File: config.mk
export PLATFORM = ihp-sg13g2
export DESIGN_NAME = odom_scheduler_flat
export DESIGN_NICKNAME = d
export VERILOG_FILES = /design/src/rtl/odom_scheduler_pkg.sv /design/src/rtl/odom_scheduler_if.sv /design/src/rtl/odom_scheduler_tick_gen.sv /design/src/rtl/odom_scheduler.sv /design/src/flat_wrapper.sv
export SDC_FILE = /design/constraint.sdc
export NUM_CORES = 1
export LEC_CHECK = 0
export ABC_AREA = 1
export BUFFER_PORTS_ARGS = -buffer_cell sg13g2_buf_2
export CORE_MARGIN = 20
export CORE_UTILIZATION = 35
export DETAILED_ROUTE_END_ITERATION = 16
export PLACE_DENSITY = 0.66
export REMOVE_ABC_BUFFERS = 1
export SETUP_SLACK_MARGIN = 0.4
export SLEW_MARGIN = 30
export SYNTH_ARGS = -nofsm -noshare
export SYNTH_HDL_FRONTEND = slang
export SYNTH_SLANG_ARGS = --single-unit
File: constraint.sdc
create_clock -name ODOM_SCHEDULER_CLOCK_50 -period 1.8 [get_ports ODOM_SCHEDULER_CLOCK_50]
set_input_delay 0.09 -clock ODOM_SCHEDULER_CLOCK_50 [delete_from_list [all_inputs] [get_ports ODOM_SCHEDULER_CLOCK_50]]
set_output_delay 0.09 -clock ODOM_SCHEDULER_CLOCK_50 [all_outputs]
set_load 0.02 [all_outputs]
File: src/rtl/odom_scheduler_pkg.sv
// odom_pkg: shared FSM state type and sizing constants for the odometry scheduler.
package odom_pkg;
    typedef enum logic [2:0] {IDLE, LATCH, START, WAIT, CAPTURE} state_t;
    localparam int DEFAULT_DATAWIDTH_N = 32;
    localparam int OVERRUN_W = 16;
endpackage

File: src/rtl/odom_scheduler_if.sv
// odom_scheduler_if: operand, calculator-result and pose bus between front end, scheduler and calculator.
interface odom_scheduler_if
    import odom_pkg::*;
#(
    parameter int DATAWIDTH_N = DEFAULT_DATAWIDTH_N
);
    logic                   ODOM_SCHEDULER_Enable_In;
    logic [DATAWIDTH_N-1:0] ODOM_SCHEDULER_W1_InBus;
    logic [DATAWIDTH_N-1:0] ODOM_SCHEDULER_W2_InBus;
    logic [DATAWIDTH_N-1:0] ODOM_SCHEDULER_W3_InBus;
    logic [DATAWIDTH_N-1:0] ODOM_SCHEDULER_W4_InBus;
    logic [DATAWIDTH_N-1:0] ODOM_SCHEDULER_THETA_InBus;
    logic [DATAWIDTH_N-1:0] ODOM_SCHEDULER_CW1_OutBus;
    logic [DATAWIDTH_N-1:0] ODOM_SCHEDULER_CW2_OutBus;
    logic [DATAWIDTH_N-1:0] ODOM_SCHEDULER_CW3_OutBus;
    logic [DATAWIDTH_N-1:0] ODOM_SCHEDULER_CW4_OutBus;
    logic [DATAWIDTH_N-1:0] ODOM_SCHEDULER_CTHETA_OutBus;
    logic                   ODOM_SCHEDULER_SETBEGIN_OutLow;
    logic [DATAWIDTH_N-1:0] ODOM_SCHEDULER_CPOSX_InBus;
    logic [DATAWIDTH_N-1:0] ODOM_SCHEDULER_CPOSY_InBus;
    logic [DATAWIDTH_N-1:0] ODOM_SCHEDULER_CTHETA_InBus;
    logic [DATAWIDTH_N-1:0] ODOM_SCHEDULER_POSX_OutBus;
    logic [DATAWIDTH_N-1:0] ODOM_SCHEDULER_POSY_OutBus;
    logic [DATAWIDTH_N-1:0] ODOM_SCHEDULER_THETA_OutBus;
    logic                   ODOM_SCHEDULER_Valid_Out;
    logic                   ODOM_SCHEDULER_Busy_Out;
`ifdef ODOM_SCHEDULER_OVERRUN_EN
    logic [OVERRUN_W-1:0]   ODOM_SCHEDULER_Overrun_OutBus;
`endif

    modport master (
        input  ODOM_SCHEDULER_Enable_In,
        input  ODOM_SCHEDULER_W1_InBus, ODOM_SCHEDULER_W2_InBus, ODOM_SCHEDULER_W3_InBus,
        input  ODOM_SCHEDULER_W4_InBus, ODOM_SCHEDULER_THETA_InBus,
        input  ODOM_SCHEDULER_CPOSX_InBus, ODOM_SCHEDULER_CPOSY_InBus, ODOM_SCHEDULER_CTHETA_InBus,
        output ODOM_SCHEDULER_CW1_OutBus, ODOM_SCHEDULER_CW2_OutBus, ODOM_SCHEDULER_CW3_OutBus,
        output ODOM_SCHEDULER_CW4_OutBus, ODOM_SCHEDULER_CTHETA_OutBus, ODOM_SCHEDULER_SETBEGIN_OutLow,
        output ODOM_SCHEDULER_POSX_OutBus, ODOM_SCHEDULER_POSY_OutBus, ODOM_SCHEDULER_THETA_OutBus,
`ifdef ODOM_SCHEDULER_OVERRUN_EN
        output ODOM_SCHEDULER_Overrun_OutBus,
`endif
        output ODOM_SCHEDULER_Valid_Out, ODOM_SCHEDULER_Busy_Out
    );

    modport slave (
        output ODOM_SCHEDULER_Enable_In,
        output ODOM_SCHEDULER_W1_InBus, ODOM_SCHEDULER_W2_InBus, ODOM_SCHEDULER_W3_InBus,
        output ODOM_SCHEDULER_W4_InBus, ODOM_SCHEDULER_THETA_InBus,
        output ODOM_SCHEDULER_CPOSX_InBus, ODOM_SCHEDULER_CPOSY_InBus, ODOM_SCHEDULER_CTHETA_InBus,
        input  ODOM_SCHEDULER_CW1_OutBus, ODOM_SCHEDULER_CW2_OutBus, ODOM_SCHEDULER_CW3_OutBus,
        input  ODOM_SCHEDULER_CW4_OutBus, ODOM_SCHEDULER_CTHETA_OutBus, ODOM_SCHEDULER_SETBEGIN_OutLow,
        input  ODOM_SCHEDULER_POSX_OutBus, ODOM_SCHEDULER_POSY_OutBus, ODOM_SCHEDULER_THETA_OutBus,
`ifdef ODOM_SCHEDULER_OVERRUN_EN
        input  ODOM_SCHEDULER_Overrun_OutBus,
`endif
        input  ODOM_SCHEDULER_Valid_Out, ODOM_SCHEDULER_Busy_Out
    );
endinterface

File: src/rtl/odom_scheduler_tick_gen.sv
// odom_tick_gen: enable-gated period counter emitting a registered one-cycle tick every PERIOD_CYCLES clocks.
module odom_tick_gen #(
    parameter int PERIOD_CYCLES = 500000
) (
    input  logic clk,
    input  logic rst_n,
    input  logic enable,
    output logic tick
);
    localparam int CW = PERIOD_CYCLES > 1 ? $clog2(PERIOD_CYCLES) : 1;
    logic [CW-1:0] cnt;
    logic          term;
    assign term = cnt == CW'(PERIOD_CYCLES - 1);
    always_ff @(posedge clk or negedge rst_n) begin
        if (!rst_n) begin
            cnt  <= '0;
            tick <= 1'b0;
        end else begin
            cnt  <= (!enable || term) ? '0 : cnt + 1'b1;
            tick <= enable && term;
        end
    end
endmodule

File: src/rtl/odom_scheduler.sv
// odom_scheduler: snapshots operands on each tick, pulses the calculator start, captures the pose after CALC_LATENCY.
// Defining ODOM_SCHEDULER_OVERRUN_EN adds a saturating dropped-tick counter.
module odom_scheduler
    import odom_pkg::*;
#(
    parameter int DATAWIDTH_N   = DEFAULT_DATAWIDTH_N,
    parameter int PERIOD_CYCLES = 500000,
    parameter int CALC_LATENCY  = 8
) (
    input  logic ODOM_SCHEDULER_CLOCK_50,
    input  logic ODOM_SCHEDULER_Reset_InLow,
    odom_scheduler_if.master bus
);
    localparam int WW = CALC_LATENCY > 1 ? $clog2(CALC_LATENCY) : 1;
    logic                   clk, rst_n, tick, cap;
    state_t                 state_q, state_d;
    logic [WW-1:0]          wcnt;
    logic [DATAWIDTH_N-1:0] opnd [5];
    logic [DATAWIDTH_N-1:0] pose [3];
    logic                   set_begin_n, valid;
    assign clk   = ODOM_SCHEDULER_CLOCK_50;
    assign rst_n = ODOM_SCHEDULER_Reset_InLow;

    odom_tick_gen #(.PERIOD_CYCLES(PERIOD_CYCLES)) u_tick (
        .clk(clk), .rst_n(rst_n), .enable(bus.ODOM_SCHEDULER_Enable_In), .tick(tick)
    );

    assign cap = state_q == WAIT && wcnt == '0;
    always_comb begin
        state_d = state_q == IDLE  ? (tick ? LATCH : IDLE) :
                  state_q == LATCH ? START :
                  state_q == START ? WAIT :
                  state_q == WAIT  ? (cap ? CAPTURE : WAIT) : IDLE;
    end

    always_ff @(posedge clk or negedge rst_n) begin
        if (!rst_n) state_q <= IDLE;
        else        state_q <= state_d;
    end

    // pose is loaded on the edge entering CAPTURE so it appears together with the valid strobe
    always_ff @(posedge clk or negedge rst_n) begin
        if (!rst_n) begin
            opnd        <= '{default: '0};
            pose        <= '{default: '0};
            wcnt        <= '0;
            set_begin_n <= 1'b1;
            valid       <= 1'b0;
        end else begin
            if (state_q == LATCH)
                opnd <= '{bus.ODOM_SCHEDULER_W1_InBus, bus.ODOM_SCHEDULER_W2_InBus, bus.ODOM_SCHEDULER_W3_InBus,
                          bus.ODOM_SCHEDULER_W4_InBus, bus.ODOM_SCHEDULER_THETA_InBus};
            if (cap)
                pose <= '{bus.ODOM_SCHEDULER_CPOSX_InBus, bus.ODOM_SCHEDULER_CPOSY_InBus, bus.ODOM_SCHEDULER_CTHETA_InBus};
            wcnt        <= state_q == START ? WW'(CALC_LATENCY - 1) : (state_q == WAIT && !cap) ? wcnt - 1'b1 : wcnt;
            set_begin_n <= state_q != LATCH;
            valid       <= cap;
        end
    end

`ifdef ODOM_SCHEDULER_OVERRUN_EN
    logic [OVERRUN_W-1:0] overrun;
    always_ff @(posedge clk or negedge rst_n) begin
        if (!rst_n)                                       overrun <= '0;
        else if (tick && state_q != IDLE && overrun != '1) overrun <= overrun + 1'b1;
    end
    assign bus.ODOM_SCHEDULER_Overrun_OutBus = overrun;
`endif

    assign bus.ODOM_SCHEDULER_CW1_OutBus      = opnd[0];
    assign bus.ODOM_SCHEDULER_CW2_OutBus      = opnd[1];
    assign bus.ODOM_SCHEDULER_CW3_OutBus      = opnd[2];
    assign bus.ODOM_SCHEDULER_CW4_OutBus      = opnd[3];
    assign bus.ODOM_SCHEDULER_CTHETA_OutBus   = opnd[4];
    assign bus.ODOM_SCHEDULER_POSX_OutBus     = pose[0];
    assign bus.ODOM_SCHEDULER_POSY_OutBus     = pose[1];
    assign bus.ODOM_SCHEDULER_THETA_OutBus    = pose[2];
    assign bus.ODOM_SCHEDULER_SETBEGIN_OutLow = set_begin_n;
    assign bus.ODOM_SCHEDULER_Valid_Out       = valid;
    assign bus.ODOM_SCHEDULER_Busy_Out        = state_q != IDLE;
endmodule
File: src/flat_wrapper.sv
// flat-port wrapper written by rule: the top's interface ports become plain ports
module odom_scheduler_flat import odom_pkg::*;
#(
    parameter int DATAWIDTH_N   = DEFAULT_DATAWIDTH_N,
    parameter int PERIOD_CYCLES = 500000,
    parameter int CALC_LATENCY  = 8
)
  (ODOM_SCHEDULER_CLOCK_50, ODOM_SCHEDULER_Reset_InLow, bus_ODOM_SCHEDULER_Enable_In, bus_ODOM_SCHEDULER_W1_InBus, bus_ODOM_SCHEDULER_W2_InBus, bus_ODOM_SCHEDULER_W3_InBus, bus_ODOM_SCHEDULER_W4_InBus, bus_ODOM_SCHEDULER_THETA_InBus, bus_ODOM_SCHEDULER_CPOSX_InBus, bus_ODOM_SCHEDULER_CPOSY_InBus, bus_ODOM_SCHEDULER_CTHETA_InBus, bus_ODOM_SCHEDULER_CW1_OutBus, bus_ODOM_SCHEDULER_CW2_OutBus, bus_ODOM_SCHEDULER_CW3_OutBus, bus_ODOM_SCHEDULER_CW4_OutBus, bus_ODOM_SCHEDULER_CTHETA_OutBus, bus_ODOM_SCHEDULER_SETBEGIN_OutLow, bus_ODOM_SCHEDULER_POSX_OutBus, bus_ODOM_SCHEDULER_POSY_OutBus, bus_ODOM_SCHEDULER_THETA_OutBus, bus_ODOM_SCHEDULER_Valid_Out, bus_ODOM_SCHEDULER_Busy_Out);
  odom_scheduler_if #(.DATAWIDTH_N(DATAWIDTH_N)) bus_i ();
  input  logic ODOM_SCHEDULER_CLOCK_50;
  input  logic ODOM_SCHEDULER_Reset_InLow;
  input wire logic [$bits(bus_i.ODOM_SCHEDULER_Enable_In)-1:0] bus_ODOM_SCHEDULER_Enable_In;
  input wire logic [$bits(bus_i.ODOM_SCHEDULER_W1_InBus)-1:0] bus_ODOM_SCHEDULER_W1_InBus;
  input wire logic [$bits(bus_i.ODOM_SCHEDULER_W2_InBus)-1:0] bus_ODOM_SCHEDULER_W2_InBus;
  input wire logic [$bits(bus_i.ODOM_SCHEDULER_W3_InBus)-1:0] bus_ODOM_SCHEDULER_W3_InBus;
  input wire logic [$bits(bus_i.ODOM_SCHEDULER_W4_InBus)-1:0] bus_ODOM_SCHEDULER_W4_InBus;
  input wire logic [$bits(bus_i.ODOM_SCHEDULER_THETA_InBus)-1:0] bus_ODOM_SCHEDULER_THETA_InBus;
  input wire logic [$bits(bus_i.ODOM_SCHEDULER_CPOSX_InBus)-1:0] bus_ODOM_SCHEDULER_CPOSX_InBus;
  input wire logic [$bits(bus_i.ODOM_SCHEDULER_CPOSY_InBus)-1:0] bus_ODOM_SCHEDULER_CPOSY_InBus;
  input wire logic [$bits(bus_i.ODOM_SCHEDULER_CTHETA_InBus)-1:0] bus_ODOM_SCHEDULER_CTHETA_InBus;
  output wire logic [$bits(bus_i.ODOM_SCHEDULER_CW1_OutBus)-1:0] bus_ODOM_SCHEDULER_CW1_OutBus;
  output wire logic [$bits(bus_i.ODOM_SCHEDULER_CW2_OutBus)-1:0] bus_ODOM_SCHEDULER_CW2_OutBus;
  output wire logic [$bits(bus_i.ODOM_SCHEDULER_CW3_OutBus)-1:0] bus_ODOM_SCHEDULER_CW3_OutBus;
  output wire logic [$bits(bus_i.ODOM_SCHEDULER_CW4_OutBus)-1:0] bus_ODOM_SCHEDULER_CW4_OutBus;
  output wire logic [$bits(bus_i.ODOM_SCHEDULER_CTHETA_OutBus)-1:0] bus_ODOM_SCHEDULER_CTHETA_OutBus;
  output wire logic [$bits(bus_i.ODOM_SCHEDULER_SETBEGIN_OutLow)-1:0] bus_ODOM_SCHEDULER_SETBEGIN_OutLow;
  output wire logic [$bits(bus_i.ODOM_SCHEDULER_POSX_OutBus)-1:0] bus_ODOM_SCHEDULER_POSX_OutBus;
  output wire logic [$bits(bus_i.ODOM_SCHEDULER_POSY_OutBus)-1:0] bus_ODOM_SCHEDULER_POSY_OutBus;
  output wire logic [$bits(bus_i.ODOM_SCHEDULER_THETA_OutBus)-1:0] bus_ODOM_SCHEDULER_THETA_OutBus;
  output wire logic [$bits(bus_i.ODOM_SCHEDULER_Valid_Out)-1:0] bus_ODOM_SCHEDULER_Valid_Out;
  output wire logic [$bits(bus_i.ODOM_SCHEDULER_Busy_Out)-1:0] bus_ODOM_SCHEDULER_Busy_Out;
  assign bus_i.ODOM_SCHEDULER_Enable_In = bus_ODOM_SCHEDULER_Enable_In;
  assign bus_i.ODOM_SCHEDULER_W1_InBus = bus_ODOM_SCHEDULER_W1_InBus;
  assign bus_i.ODOM_SCHEDULER_W2_InBus = bus_ODOM_SCHEDULER_W2_InBus;
  assign bus_i.ODOM_SCHEDULER_W3_InBus = bus_ODOM_SCHEDULER_W3_InBus;
  assign bus_i.ODOM_SCHEDULER_W4_InBus = bus_ODOM_SCHEDULER_W4_InBus;
  assign bus_i.ODOM_SCHEDULER_THETA_InBus = bus_ODOM_SCHEDULER_THETA_InBus;
  assign bus_i.ODOM_SCHEDULER_CPOSX_InBus = bus_ODOM_SCHEDULER_CPOSX_InBus;
  assign bus_i.ODOM_SCHEDULER_CPOSY_InBus = bus_ODOM_SCHEDULER_CPOSY_InBus;
  assign bus_i.ODOM_SCHEDULER_CTHETA_InBus = bus_ODOM_SCHEDULER_CTHETA_InBus;
  assign bus_ODOM_SCHEDULER_CW1_OutBus = bus_i.ODOM_SCHEDULER_CW1_OutBus;
  assign bus_ODOM_SCHEDULER_CW2_OutBus = bus_i.ODOM_SCHEDULER_CW2_OutBus;
  assign bus_ODOM_SCHEDULER_CW3_OutBus = bus_i.ODOM_SCHEDULER_CW3_OutBus;
  assign bus_ODOM_SCHEDULER_CW4_OutBus = bus_i.ODOM_SCHEDULER_CW4_OutBus;
  assign bus_ODOM_SCHEDULER_CTHETA_OutBus = bus_i.ODOM_SCHEDULER_CTHETA_OutBus;
  assign bus_ODOM_SCHEDULER_SETBEGIN_OutLow = bus_i.ODOM_SCHEDULER_SETBEGIN_OutLow;
  assign bus_ODOM_SCHEDULER_POSX_OutBus = bus_i.ODOM_SCHEDULER_POSX_OutBus;
  assign bus_ODOM_SCHEDULER_POSY_OutBus = bus_i.ODOM_SCHEDULER_POSY_OutBus;
  assign bus_ODOM_SCHEDULER_THETA_OutBus = bus_i.ODOM_SCHEDULER_THETA_OutBus;
  assign bus_ODOM_SCHEDULER_Valid_Out = bus_i.ODOM_SCHEDULER_Valid_Out;
  assign bus_ODOM_SCHEDULER_Busy_Out = bus_i.ODOM_SCHEDULER_Busy_Out;
  odom_scheduler #(.DATAWIDTH_N(DATAWIDTH_N), .PERIOD_CYCLES(PERIOD_CYCLES), .CALC_LATENCY(CALC_LATENCY)) u_core (.ODOM_SCHEDULER_CLOCK_50(ODOM_SCHEDULER_CLOCK_50), .ODOM_SCHEDULER_Reset_InLow(ODOM_SCHEDULER_Reset_InLow), .bus(bus_i));
endmodule
==> key figures, run 1 <==
Floorplan
  – Ports: 518
  – Die Span Y: 277 um
  – DIE AREA: 76600 um2
  – Width of the die: 277 um
  – Starting Density: 0.360
  – Tap Count: 0
  – Core area: 54600 um2
  – FP Rows: 61

Setup path
  – Crit. End Element: flop
  – CP Max Fanout: 4
  – CP bufs+invs: 3
  – R2r worst-path depth: 11
  – Most frequent CP cell: nor3_2
  – CP max stage delay: 180 ps
  – Critical Path AT: 1510 ps
  – WP data required: 1980 ps
  – Critical path startpoint category: flop
  – CP Class: flop to flop
  – RR Startpoint: u_core.u_tick.cnt[2]
  – Slowest CP cell: dfrbpq_1
  – Worst flop-to-flop path endpoint: u_core.u_tick.cnt[18]
  – R2R setup slack: 470 ps
  – CP Cell Sequence: inv_1 > nor3_2 > nand4_1 > buf_2 > nor3_2 > nand4_1 > buf_2 > nor3_2 > nand2_2 > nand2_2 > nor2b_2
  – Crit path max-delay family: simple AND/OR/NAND/NOR gates

Clocking
  – CTS max path bufs: 3
  – H-Tree Depth: 3
  – Clock Sinks: 283
  – CTS Buf Count: 45
  – Root buffer cell: buf_8
  – CTS tree: built
  – Worst skew pair latency: 310 ps
  – Clock transition at path regs: 20 ps

Detailed routing
  – Initial DRC count: 409
  – Metal3 wire length: 24800 um
  – Post-Route WL: 57700 um
  – Routed wire per std cell: 36.3 um
  – Initial DRT Pass Iterations: 5
  – WL Metal4: 1130 um
  – Metal2 wire length: 31700 um
  – Post-route ant nets: 0
  – Detailed-route via count: 8814
  – Vias per cell: 5.55
  – DRC: 0

Synthesis
  – Syn avg cell area: 28.8 um2
  – Combined area of all synthesized cells: 19600 um2
  – Yosys top cell area share: 0.706
  – Synth Register Bits: 283
  – YS warnings: 1
  – Top cells by count, synth: dfrbpq_1, mux2_1, buf_1, inv_1, nor2_1
  – Largest area contributor in the netlist: dfrbpq_1
  – Most common cell in the netlist: dfrbpq_1
  – Seq/Total Area, Yosys: 0.706
  – Synth top area cells: dfrbpq_1, mux2_1, buf_1
  – Post-synthesis instance total: 681
  – Post-synthesis cell type count: 21
  – Main synth FF type: dfrbpq_1

STA
  – Max-slew headroom at the worst pin: 0.896
  – Clock Skews: 10.5 ps
  – RSZ-0062 raised after global routing: yes
  – Final setup fails: 0
  – Max Slew Vio Count: 0
  – Tightest Pin Transition: 262 ps
  – Final worst path period need: 1330 ps
  – Peak Freq: 752 MHz
  – Fraction of the cycle the final worst path needs: 0.739
  – Max-fanout violation count: 0
  – Final Hold Fails: 0
  – Hold_ws: 170 ps

Layout
  – Diodes inserted: 0
  – Nets: 1845
  – Post-layout util: 0.574
  – Storage element area: 13900 um2
  – Ratio of cells with drive above 1 in the final layout: 0.381
  – Final instance area: 31300 um2
  – Multi-input gate area: 5410 um2
  – Fill count: 2521
  – Area Overhead vs Synth: 59.5%

Outcome
  – Status: completed

Global routing
  – Largest net degree at the start of global routing: 9
  – Initial antenna violation count: 0
  – Number of global-route vias before repair: 9770
  – First-pass GRT wire length: 81500 um
  – Total grt overflow: 0
  – Total GRT Usage: 0.0946

Placement
  – DP HPWL: 40600 um
  – GPL Wtd Cong: 0.632
  – PortBufs: 517
  – Placed cell areas: 24900 um2

Run
  – Max-cap viol count: 0

Pwr
  – Total power: 26.8 mW
  – Static Leak: 1810 nW
  – Max IR drop VDD: 0.00978 V
  – Power density over cell area: 856 nW/um2

Min path
  – Worst Hold Class: input port to async pin
[where the power goes]
group / switching, mW / internal [mW]
combinational: 3.89 / 3.89
sequential: 1.04 / 12.5
clock: 1.87 / 3.66
total: 6.79 / 20.0
[final cells by class]
class	instances	area share
multi-input combinational	341	0.173
sequential	283	0.443
timing repair buffer	888	0.313
clock buffer	50	0.0662
inverter	27	0.00475
[layout by cell type (no fill, tap or decap)]
master / n
dfrbpq_2: 1
nor2_1: 25
nor2b_2: 2
nor3_2: 4
dlygate4sd3_1: 257
a21oi_1: 1
nand3_1: 4
nor4_1: 4
nor2b_1: 2
dfrbpq_1: 282
buf_16: 41
o21ai_1: 2
buf_2: 539
mux2_1: 256
nand4_1: 2
nand2_2: 3
inv_2: 1
a21o_1: 1
buf_8: 12
and2_1: 1
nor3_1: 16
inv_1: 26
a22oi_1: 1
nor2_2: 3
nand2_1: 14
buf_1: 89
[per-stage QoR]
stage,TNS (ps),worst slack (ps),cells
floorplan,-611370,-2510,651
global placement,0,279,1271
detailed placement,0,240,1271
CTS,0,402,1583
global route,0,363,1589
finish,0,470,1589
[sequential cells by signal (all words and copies together) (netlist names)]
| name | count |
|---|---|
| u_core.u_tick.cnt | 19 |
| u_core.bus.ODOM_SCHEDULER_CW2_OutBus | 32 |
| u_core.bus.ODOM_SCHEDULER_CW1_OutBus | 32 |
| u_core.state_q | 3 |
| u_core.bus.ODOM_SCHEDULER_POSX_OutBus | 32 |
| u_core.bus.ODOM_SCHEDULER_THETA_OutBus | 32 |
| u_core.bus.ODOM_SCHEDULER_CW4_OutBus | 32 |
| u_core.bus.ODOM_SCHEDULER_SETBEGIN_OutLow | 1 |
| u_core.bus.ODOM_SCHEDULER_CTHETA_OutBus | 32 |
| u_core.bus.ODOM_SCHEDULER_CW3_OutBus | 32 |
| u_core.wcnt | 3 |
| u_core.u_tick.tick | 1 |
| u_core.bus.ODOM_SCHEDULER_POSY_OutBus | 32 |
[cell families (layout without fill, tap and decap cells)]
group | after synthesis | after routing | synth area share
AND/OR/NAND/NOR | 80 | 80 | 0.0358
AO/OA/AOI/OAI | 5 | 5 | 0.00259
flip-flops | 283 | 283 | 0.706
buffers and inverters | 57 | 965 | 0.0187
multiplexers | 256 | 256 | 0.237
[how the worst max path moves through the flow]
| stage | from | to | slack [ps] | cells after the start |
|---|---|---|---|---|
| 3_3_place_gp | u_core.u_tick.cnt[0] | u_core.u_tick.cnt[18] | 280 | 9 |
| 6_report | u_core.u_tick.cnt[2] | u_core.u_tick.cnt[18] | 470 | 11 |
| 4_1_cts | u_core.state_q[0] | u_core.bus.ODOM_SCHEDULER_POSX_OutBus[23] | 400 | 8 |
| 2_1_floorplan | u_core.state_q[2] | u_core.bus.ODOM_SCHEDULER_CTHETA_OutBus[0] | -2510 | 3 |
| 3_5_place_dp | u_core.u_tick.cnt[0] | u_core.u_tick.cnt[18] | 240 | 9 |
| 5_1_grt | u_core.u_tick.cnt[0] | u_core.u_tick.cnt[18] | 360 | 11 |
[per-layer routing]
metal,up-vias,share of wire,global-route usage
Metal1,4426,-,-
Metal4,0,0.019,0.00437
Metal3,127,0.43,0.145
Metal2,4261,0.55,0.239
Metal5,-,0,0
[timing repair]
action | in CTS | in global routing
setup buffers | 5 | 6
cloned | 0 | 0
resized for setup | 0 | 9
pin swaps | 5 | 7
endpoints found under the setup margin | 6 | 64
endpoints found under the hold margin | 258 | 0
hold buffers | 257 | 0
Power figures use the tool's default switching activity.
==> run 2, diff against run 1 <==
clock period = 1.3 ns   (was 1.8 ns; I/O delays follow)
==> key figures, run 2 (synthesis results as in run 1) <==
Outcome
  – Status: complete, but fails checks
  – Failing checks: setup timing

Setup path
  – RR Startpoint: u_core.u_tick.cnt[1]
  – Crit. End Element: flop
  – CP Cell Sequence: nand2_2 > nor3_2 > nand4_1 > nor3_2 > nand4_1 > buf_2 > nor3_2 > nand2_2 > nand2_2 > nor2b_2
  – Critical Path AT: 1590 ps (+80 ps)
  – Worst flop-to-flop path endpoint: u_core.u_tick.cnt[18]
  – Slowest CP cell: dfrbpq_2
  – CP Class: flop to flop
  – Critical path startpoint category: flop
  – Crit path max-delay family: simple AND/OR/NAND/NOR gates
  – R2R setup slack: -110 ps (-580 ps)
  – WP data required: 1480 ps (-500 ps)
  – CP Max Fanout: 4 (unchanged)
  – Levels on crit path: 10 (-1)
  – R2r worst-path depth: 10 (-1)
  – CP max stage delay: 190 ps (about the same)
  – CP bufs+invs: 1 (-2)

STA
  – Fraction of the cycle the final worst path needs: 1.09 (+0.347)
  – RSZ-0062 raised after global routing: yes
  – Max-slew headroom at the worst pin: 0.899 (+0.00376)
  – Tightest Pin Transition: 252 ps (-9.44 ps)
  – Peak Freq: 708 MHz (-5.8%)
  – Final Hold Fails: 0 (unchanged)
  – Max Slew Vio Count: 0 (unchanged)
  – Clock Skews: 12.5 ps (+1.99 ps)
  – Final setup fails: 10 (+10)
  – Post-layout worst setup margin: -112 ps (-582 ps)
  – Final worst path period need: 1410 ps (+82.0 ps)
  – Max-fanout violation count: 0 (unchanged)

Global routing
  – First-pass GRT wire length: 85900 um (+5.4%)
  – Largest net degree at the start of global routing: 9 (unchanged)
  – Total grt overflow: 0 (unchanged)
  – Initial antenna violation count: 0 (unchanged)
  – Number of global-route vias before repair: 9971 (+2.1%)
  – Total GRT Usage: 0.100 (+0.00552)

Floorplan
  – Starting Density: 0.360 (unchanged)
  – DIE AREA: 76600 um2 (unchanged)
  – Tap Count: 0 (unchanged)
  – Width of the die: 277 um (unchanged)
  – FP Rows: 61 (unchanged)
  – Core area: 54600 um2 (unchanged)
  – Ports: 518 (unchanged)
  – Die Span Y: 277 um (unchanged)

Detailed routing
  – Vias per cell: 5.55 (+0.12%)
  – DRC: 0 (unchanged)
  – Initial DRC count: 422 (+3.2%)
  – Detailed-route via count: 9174 (+4.1%)
  – Routed wire per std cell: 37.2 um (+2.4%)
  – Post-route ant nets: 0 (unchanged)
  – Post-Route WL: 61400 um (+6.4%)
  – Initial DRT Pass Iterations: 4 (-1)

Placement
  – PortBufs: 517 (unchanged)
  – DP HPWL: 40300 um (-0.72%)
  – GPL Wtd Cong: 0.631 (-0.17%)

Clocking
  – CTS Buf Count: 45 (unchanged)
  – H-Tree Depth: 3 (unchanged)
  – Worst skew pair latency: 310 ps (about the same)
  – Clock Sinks: 283 (unchanged)
  – CTS max path bufs: 3 (unchanged)
  – Clock transition at path regs: 20 ps (about the same)
  – Root buffer cell: buf_8
  – CTS tree: built

Pwr
  – Static Leak: 1700 nW (-5.6%)
  – Power density over cell area: 1150 nW/um2 (+34%)
  – Total power: 39.6 mW (+48%)
  – Max IR drop VDD: 0.0149 V (+53%)

Layout
  – Post-layout util: 0.633 (+0.0596)
  – Commonest non-fill, non-tap cells in the layout: buf_2, dfrbpq_1, dlygate4sd3_1
  – Diodes inserted: 0 (unchanged)
  – Area Overhead vs Synth: 76.0%
  – Nets: 1908 (+3.4%)
  – Ratio of cells with drive above 1 in the final layout: 0.441 (+0.0599)
  – Commonest non-fill, non-tap cell in the layout: buf_2

Run
  – Max-cap viol count: 0 (unchanged)

Min path
  – Worst Hold Class: input port to async pin
## run 2: layout make-up
class                      count  area [um2]
fill                        2253       20000
sequential                   283       13900
timing repair buffer         951       12800
multi-input combinational    341        5580
clock buffer                  50        2070
inverter                      27         172
## run 2: power breakdown
group / total [mW] / switching [mW] / internal [mW]
clock network: 7.69 / 2.62 / 5.07
registers: 18.7 / 1.49 / 17.2
logic: 13.2 / 5.82 / 7.36
## run 2: per-layer routing
layer   vias to the layer above  track usage  routed length [um]
Metal4                        2      0.00386                1320
Metal2                     4471        0.264               34700
Metal5                        -            0                   0
Metal3                      146        0.145               25400
Metal1                     4555            -                   -
## run 2: how the worst max path moves through the flow
stage	startpoint	endpoint	slack (ps)
after global routing	u_core.u_tick.cnt[0]	u_core.u_tick.cnt[18]	-190
after floorplan	u_core.state_q[2]	u_core.bus.ODOM_SCHEDULER_CTHETA_OutBus[0]	-3010
after detailed placement	u_core.u_tick.cnt[1]	u_core.u_tick.cnt[18]	-10
after CTS	u_core.u_tick.cnt[0]	u_core.u_tick.cnt[18]	-3
after global placement	u_core.u_tick.cnt[2]	u_core.u_tick.cnt[18]	30
final	u_core.u_tick.cnt[1]	u_core.u_tick.cnt[18]	-110
## run 2: metrics by stage
stage / setup WS (ps) / std cells / hold WS, ps / cell area (um2) / TNS [ps]
finish: -112 / 1652 / 88.8 / 34500 / -751
global route: -191 / 1652 / 71.4 / 34500 / -1520
CTS: -2.55 / 1630 / 80.5 / 34000 / -2.55
detailed placement: -13.1 / 1284 / 254 / 25200 / -13.1
global placement: 30.0 / 1282 / 255 / 25200 / 0
floorplan: -3010 / 651 / 162 / 19400 / -741060
## run 2: worst register-to-register path, stage delays in order, from the launching register on
cell and delay (ps):
dfrbpq_2 190, nand2_2 60, nor3_2 100, nand4_1 160
nor3_2 150, nand4_1 110, buf_2 120, nor3_2 170
nand2_2 100, nand2_2 40, nor2b_2 100
## run 2: repair_timing
action	4_1_cts	5_1_grt
endpoints found under the hold margin	259	0
hold buffers	257	0
setup buffers	39	22
endpoints found under the setup margin	260	279
pin swaps	15	16
resized for setup	212	49
==> run 3, diff against run 2 <==
CELL_PAD_IN_SITES_DETAIL_PLACEMENT = 1   (was default)
CELL_PAD_IN_SITES_GLOBAL_PLACEMENT = 2   (was default)
CORE_UTILIZATION = 33   (was 35)
PLACE_DENSITY = 0.85   (was 0.66)
SYNTH_HIERARCHICAL = 1   (was default)
==> key figures, run 3 <==
Outcome
  – Status: complete, but fails checks
  – Failing checks: setup timing

Detailed routing
  – Post-Route WL: 73600 um (+20%)
  – Detailed-route via count: 10600 (+16%)
  – Vias per cell: 5.69 (+2.4%)
  – Initial DRC count: 614 (+45%)
  – WL Metal4: 2210 um (+67%)
  – Metal2 wire length: 45100 um (+30%)
  – Routed wire per std cell: 39.3 um (+5.8%)
  – Metal3 wire length: 26300 um (+3.5%)
  – Initial DRT Pass Iterations: 4 (unchanged)
  – Post-route ant nets: 0 (unchanged)
  – DRC: 0 (unchanged)

Floorplan
  – DIE AREA: 85900 um2 (+12%)
  – Tap Count: 0 (unchanged)
  – Width of the die: 293 um (+5.9%)
  – Ports: 518 (unchanged)
  – Die Span Y: 293 um (+5.9%)
  – FP Rows: 66 (+8.2%)
  – Starting Density: 0.335 (-0.0246)
  – Core area: 63100 um2 (+16%)

Clocking
  – CTS tree: built
  – CTS max path bufs: 3 (unchanged)
  – Worst skew pair latency: 310 ps (about the same)
  – CTS Buf Count: 45 (unchanged)
  – Root buffer cell: buf_8
  – Clock transition at path regs: 30 ps (about the same)
  – Clock Sinks: 283 (unchanged)
  – H-Tree Depth: 3 (unchanged)

STA
  – Max-slew headroom at the worst pin: 0.898 (-0.00103)
  – Max Slew Vio Count: 0 (unchanged)
  – Hold_ws: 95.9 ps (+7.10 ps)
  – RSZ-0062 raised after global routing: yes
  – Peak Freq: 743 MHz (+4.9%)
  – Fraction of the cycle the final worst path needs: 1.04 (-0.0506)
  – Final setup fails: 6 (-4)
  – Post-layout worst setup margin: -45.8 ps (+65.7 ps)
  – Final Hold Fails: 0 (unchanged)
  – Max-fanout violation count: 0 (unchanged)
  – Clock Skews: 9.69 ps (-2.83 ps)
  – Tightest Pin Transition: 255 ps (+2.58 ps)
  – Final worst path period need: 1350 ps (-65.7 ps)

Setup path
  – Most frequent CP cell: nor3_2
  – CP max stage delay: 190 ps (about the same)
  – Crit path from: u_core/u_tick/cnt[1]
  – Levels on crit path: 9 (-1)
  – WP data required: 1480 ps (about the same)
  – CP Cell Sequence: nand2_2 > nor3_2 > nand4_1 > nor3_2 > nand4_1 > nor3_2 > nand3_1 > nand2_1 > nor2b_2
  – Crit. End Element: flop
  – Slowest CP cell: dfrbpq_2
  – CP Class: flop to flop
  – Critical Path AT: 1520 ps (-70 ps)
  – Worst flop-to-flop path endpoint: u_core/u_tick/cnt[18]
  – Crit path to: u_core/u_tick/cnt[18]
  – R2R setup slack: -50 ps (+70 ps)
  – R2r worst-path depth: 9 (-1)
  – CP Max Fanout: 4 (unchanged)
  – CP bufs+invs: 0 (-1)
  – Critical path startpoint category: flop
  – Crit path max-delay family: simple AND/OR/NAND/NOR gates
  – RR Startpoint: u_core/u_tick/cnt[1]

Global routing
  – Total GRT Usage: 0.104 (+0.00410)
  – Number of global-route vias before repair: 11300 (+13%)
  – Initial antenna violation count: 0 (unchanged)
  – First-pass GRT wire length: 99800 um (+16%)
  – Total grt overflow: 0 (unchanged)
  – Largest net degree at the start of global routing: 9 (unchanged)

Placement
  – Placed cell areas: 25900 um2 (+2.8%)
  – DP HPWL: 47700 um (+19%)
  – PortBufs: 517 (unchanged)
  – GPL Wtd Cong: 0.561 (-11%)

Layout
  – Commonest non-fill, non-tap cell in the layout: buf_2
  – Ratio of cells with drive above 1 in the final layout: 0.418 (-0.0236)
  – Fill count: 3763 (+67%)
  – Area Overhead vs Synth: 66.1%
  – Nets: 2126 (+11%)
  – Final instance area: 35100 um2 (+1.6%)
  – Commonest non-fill, non-tap cells in the layout: buf_2, dfrbpq_1, dlygate4sd3_1
  – Post-layout util: 0.556 (-0.0767)
  – Diodes inserted: 0 (unchanged)

Pwr
  – Combinational power share: 0.319 (-0.014)
  – Max IR drop VDD: 0.0308 V (+110%)
  – Internal: 28.2 mW (-5.0%)
  – Static Leak: 1960 nW (+15%)
  – Power density over cell area: 1110 nW/um2 (-3.2%)
  – Seq pwr share: 0.482 (+0.009)
  – Switching pwr: 10.8 mW (+8.6%)
  – Sw frac: 0.277 (+0.0260)
  – Clk pwr share: 0.199 (+0.005)

Synthesis
  – Seq/Total Area, Yosys: 0.656 (-0.0508)
  – Post-synthesis cell type count: 26 (+24%)
  – Top cells by count, synth: dfrbpq_1, mux2_1, inv_1, nand2_1, o21ai_1
  – Syn avg cell area: 23.7 um2 (-18%)
  – Main synth FF type: dfrbpq_1
  – Post-synthesis instance total: 893 (+31%)
  – YS warnings: 5 (+4)
  – Synth Register Bits: 283 (unchanged)
  – Combined area of all synthesized cells: 21100 um2 (+7.7%)
  – Largest area contributor in the netlist: dfrbpq_1
  – Most common cell in the netlist: dfrbpq_1
  – Yosys top cell area share: 0.656 (-0.0508)
  – Synth top area cells: dfrbpq_1, mux2_1, o21ai_1

Min path
  – Worst Hold Class: input port to async pin

Run
  – Max-cap viol count: 0 (unchanged)
==> run 3: area by class of cell <==
| type | instances | area (um2) | area share |
|---|---|---|---|
| clock buffer | 50 | 2070 | 0.0590 |
| inverter | 121 | 682 | 0.0194 |
| multi-input combinational | 447 | 5600 | 0.159 |
| sequential | 283 | 13900 | 0.395 |
| timing repair buffer | 969 | 12900 | 0.367 |
==> run 3: worst min path at each step <==
stage,from,to,depth (start not counted)
5_1_grt,ODOM_SCHEDULER_Reset_InLow,u_core/u_tick/cnt[11],1
4_1_cts,ODOM_SCHEDULER_Reset_InLow,u_core/u_tick/cnt[11],1
2_1_floorplan,ODOM_SCHEDULER_Reset_InLow,u_core/bus.ODOM_SCHEDULER_CTHETA_OutBus[0],0
3_5_place_dp,bus_ODOM_SCHEDULER_CTHETA_InBus[8],u_core/bus.ODOM_SCHEDULER_THETA_OutBus[8],3
3_3_place_gp,bus_ODOM_SCHEDULER_CPOSY_InBus[27],u_core/bus.ODOM_SCHEDULER_POSY_OutBus[27],3
6_report,ODOM_SCHEDULER_Reset_InLow,u_core/u_tick/cnt[11],1
==> run 3: power groups by stage <==
stage                     registers (mW)  logic, mW  clock network [mW]
after CTS                           18.5       11.7                7.78
after global placement              18.5       10.4                   0
after floorplan                     20.3       3.78                   0
final                               18.8       12.4                7.77
after global routing                19.1       13.1                8.12
after detailed placement            18.6       10.6                   0
==> run 3: through the flow <==
step	power (mW)	TNS (ps)	worst slack [ps]	std cells
2_1_floorplan	24.1	-293830	-1300	851
3_3_place_gp	28.9	-6.44	-6.44	1510
3_5_place_dp	29.2	-188	-59.0	1510
4_1_cts	38.0	-195	-52.0	1852
5_1_grt	40.3	-988	-175	1870
6_report	39.0	-181	-45.8	1870
==> run 3: logic make-up (layout without fill, tap and decap cells) <==
group                  count (synthesis)  count (layout)  share of synthesized area
XOR/XNOR                               1               1                   0.000686
multiplexers                         160             160                      0.137
flip-flops                           283             283                      0.656
AO/OA/AOI/OAI                         98              98                     0.0423
buffers and inverters                163            1140                     0.0918
AND/OR/NAND/NOR                      188             188                     0.0724
==> run 3: timing repair <==
action                                  CTS  global route
endpoints found under the hold margin   259             0
setup buffers                            35            18
gates resized for setup                 196            89
pin swaps                                32            45
endpoints found under the setup margin  276           277
hold buffers                            257             0
==> run 3: routing by layer <==
metal   global-route usage  part of all wire  vias to the layer above
Metal1                   -                 -                     5096
Metal2               0.297              0.61                     5335
Metal3               0.134              0.36                      204
Metal4             0.00461             0.030                        0
Metal5                   0                 0                        -
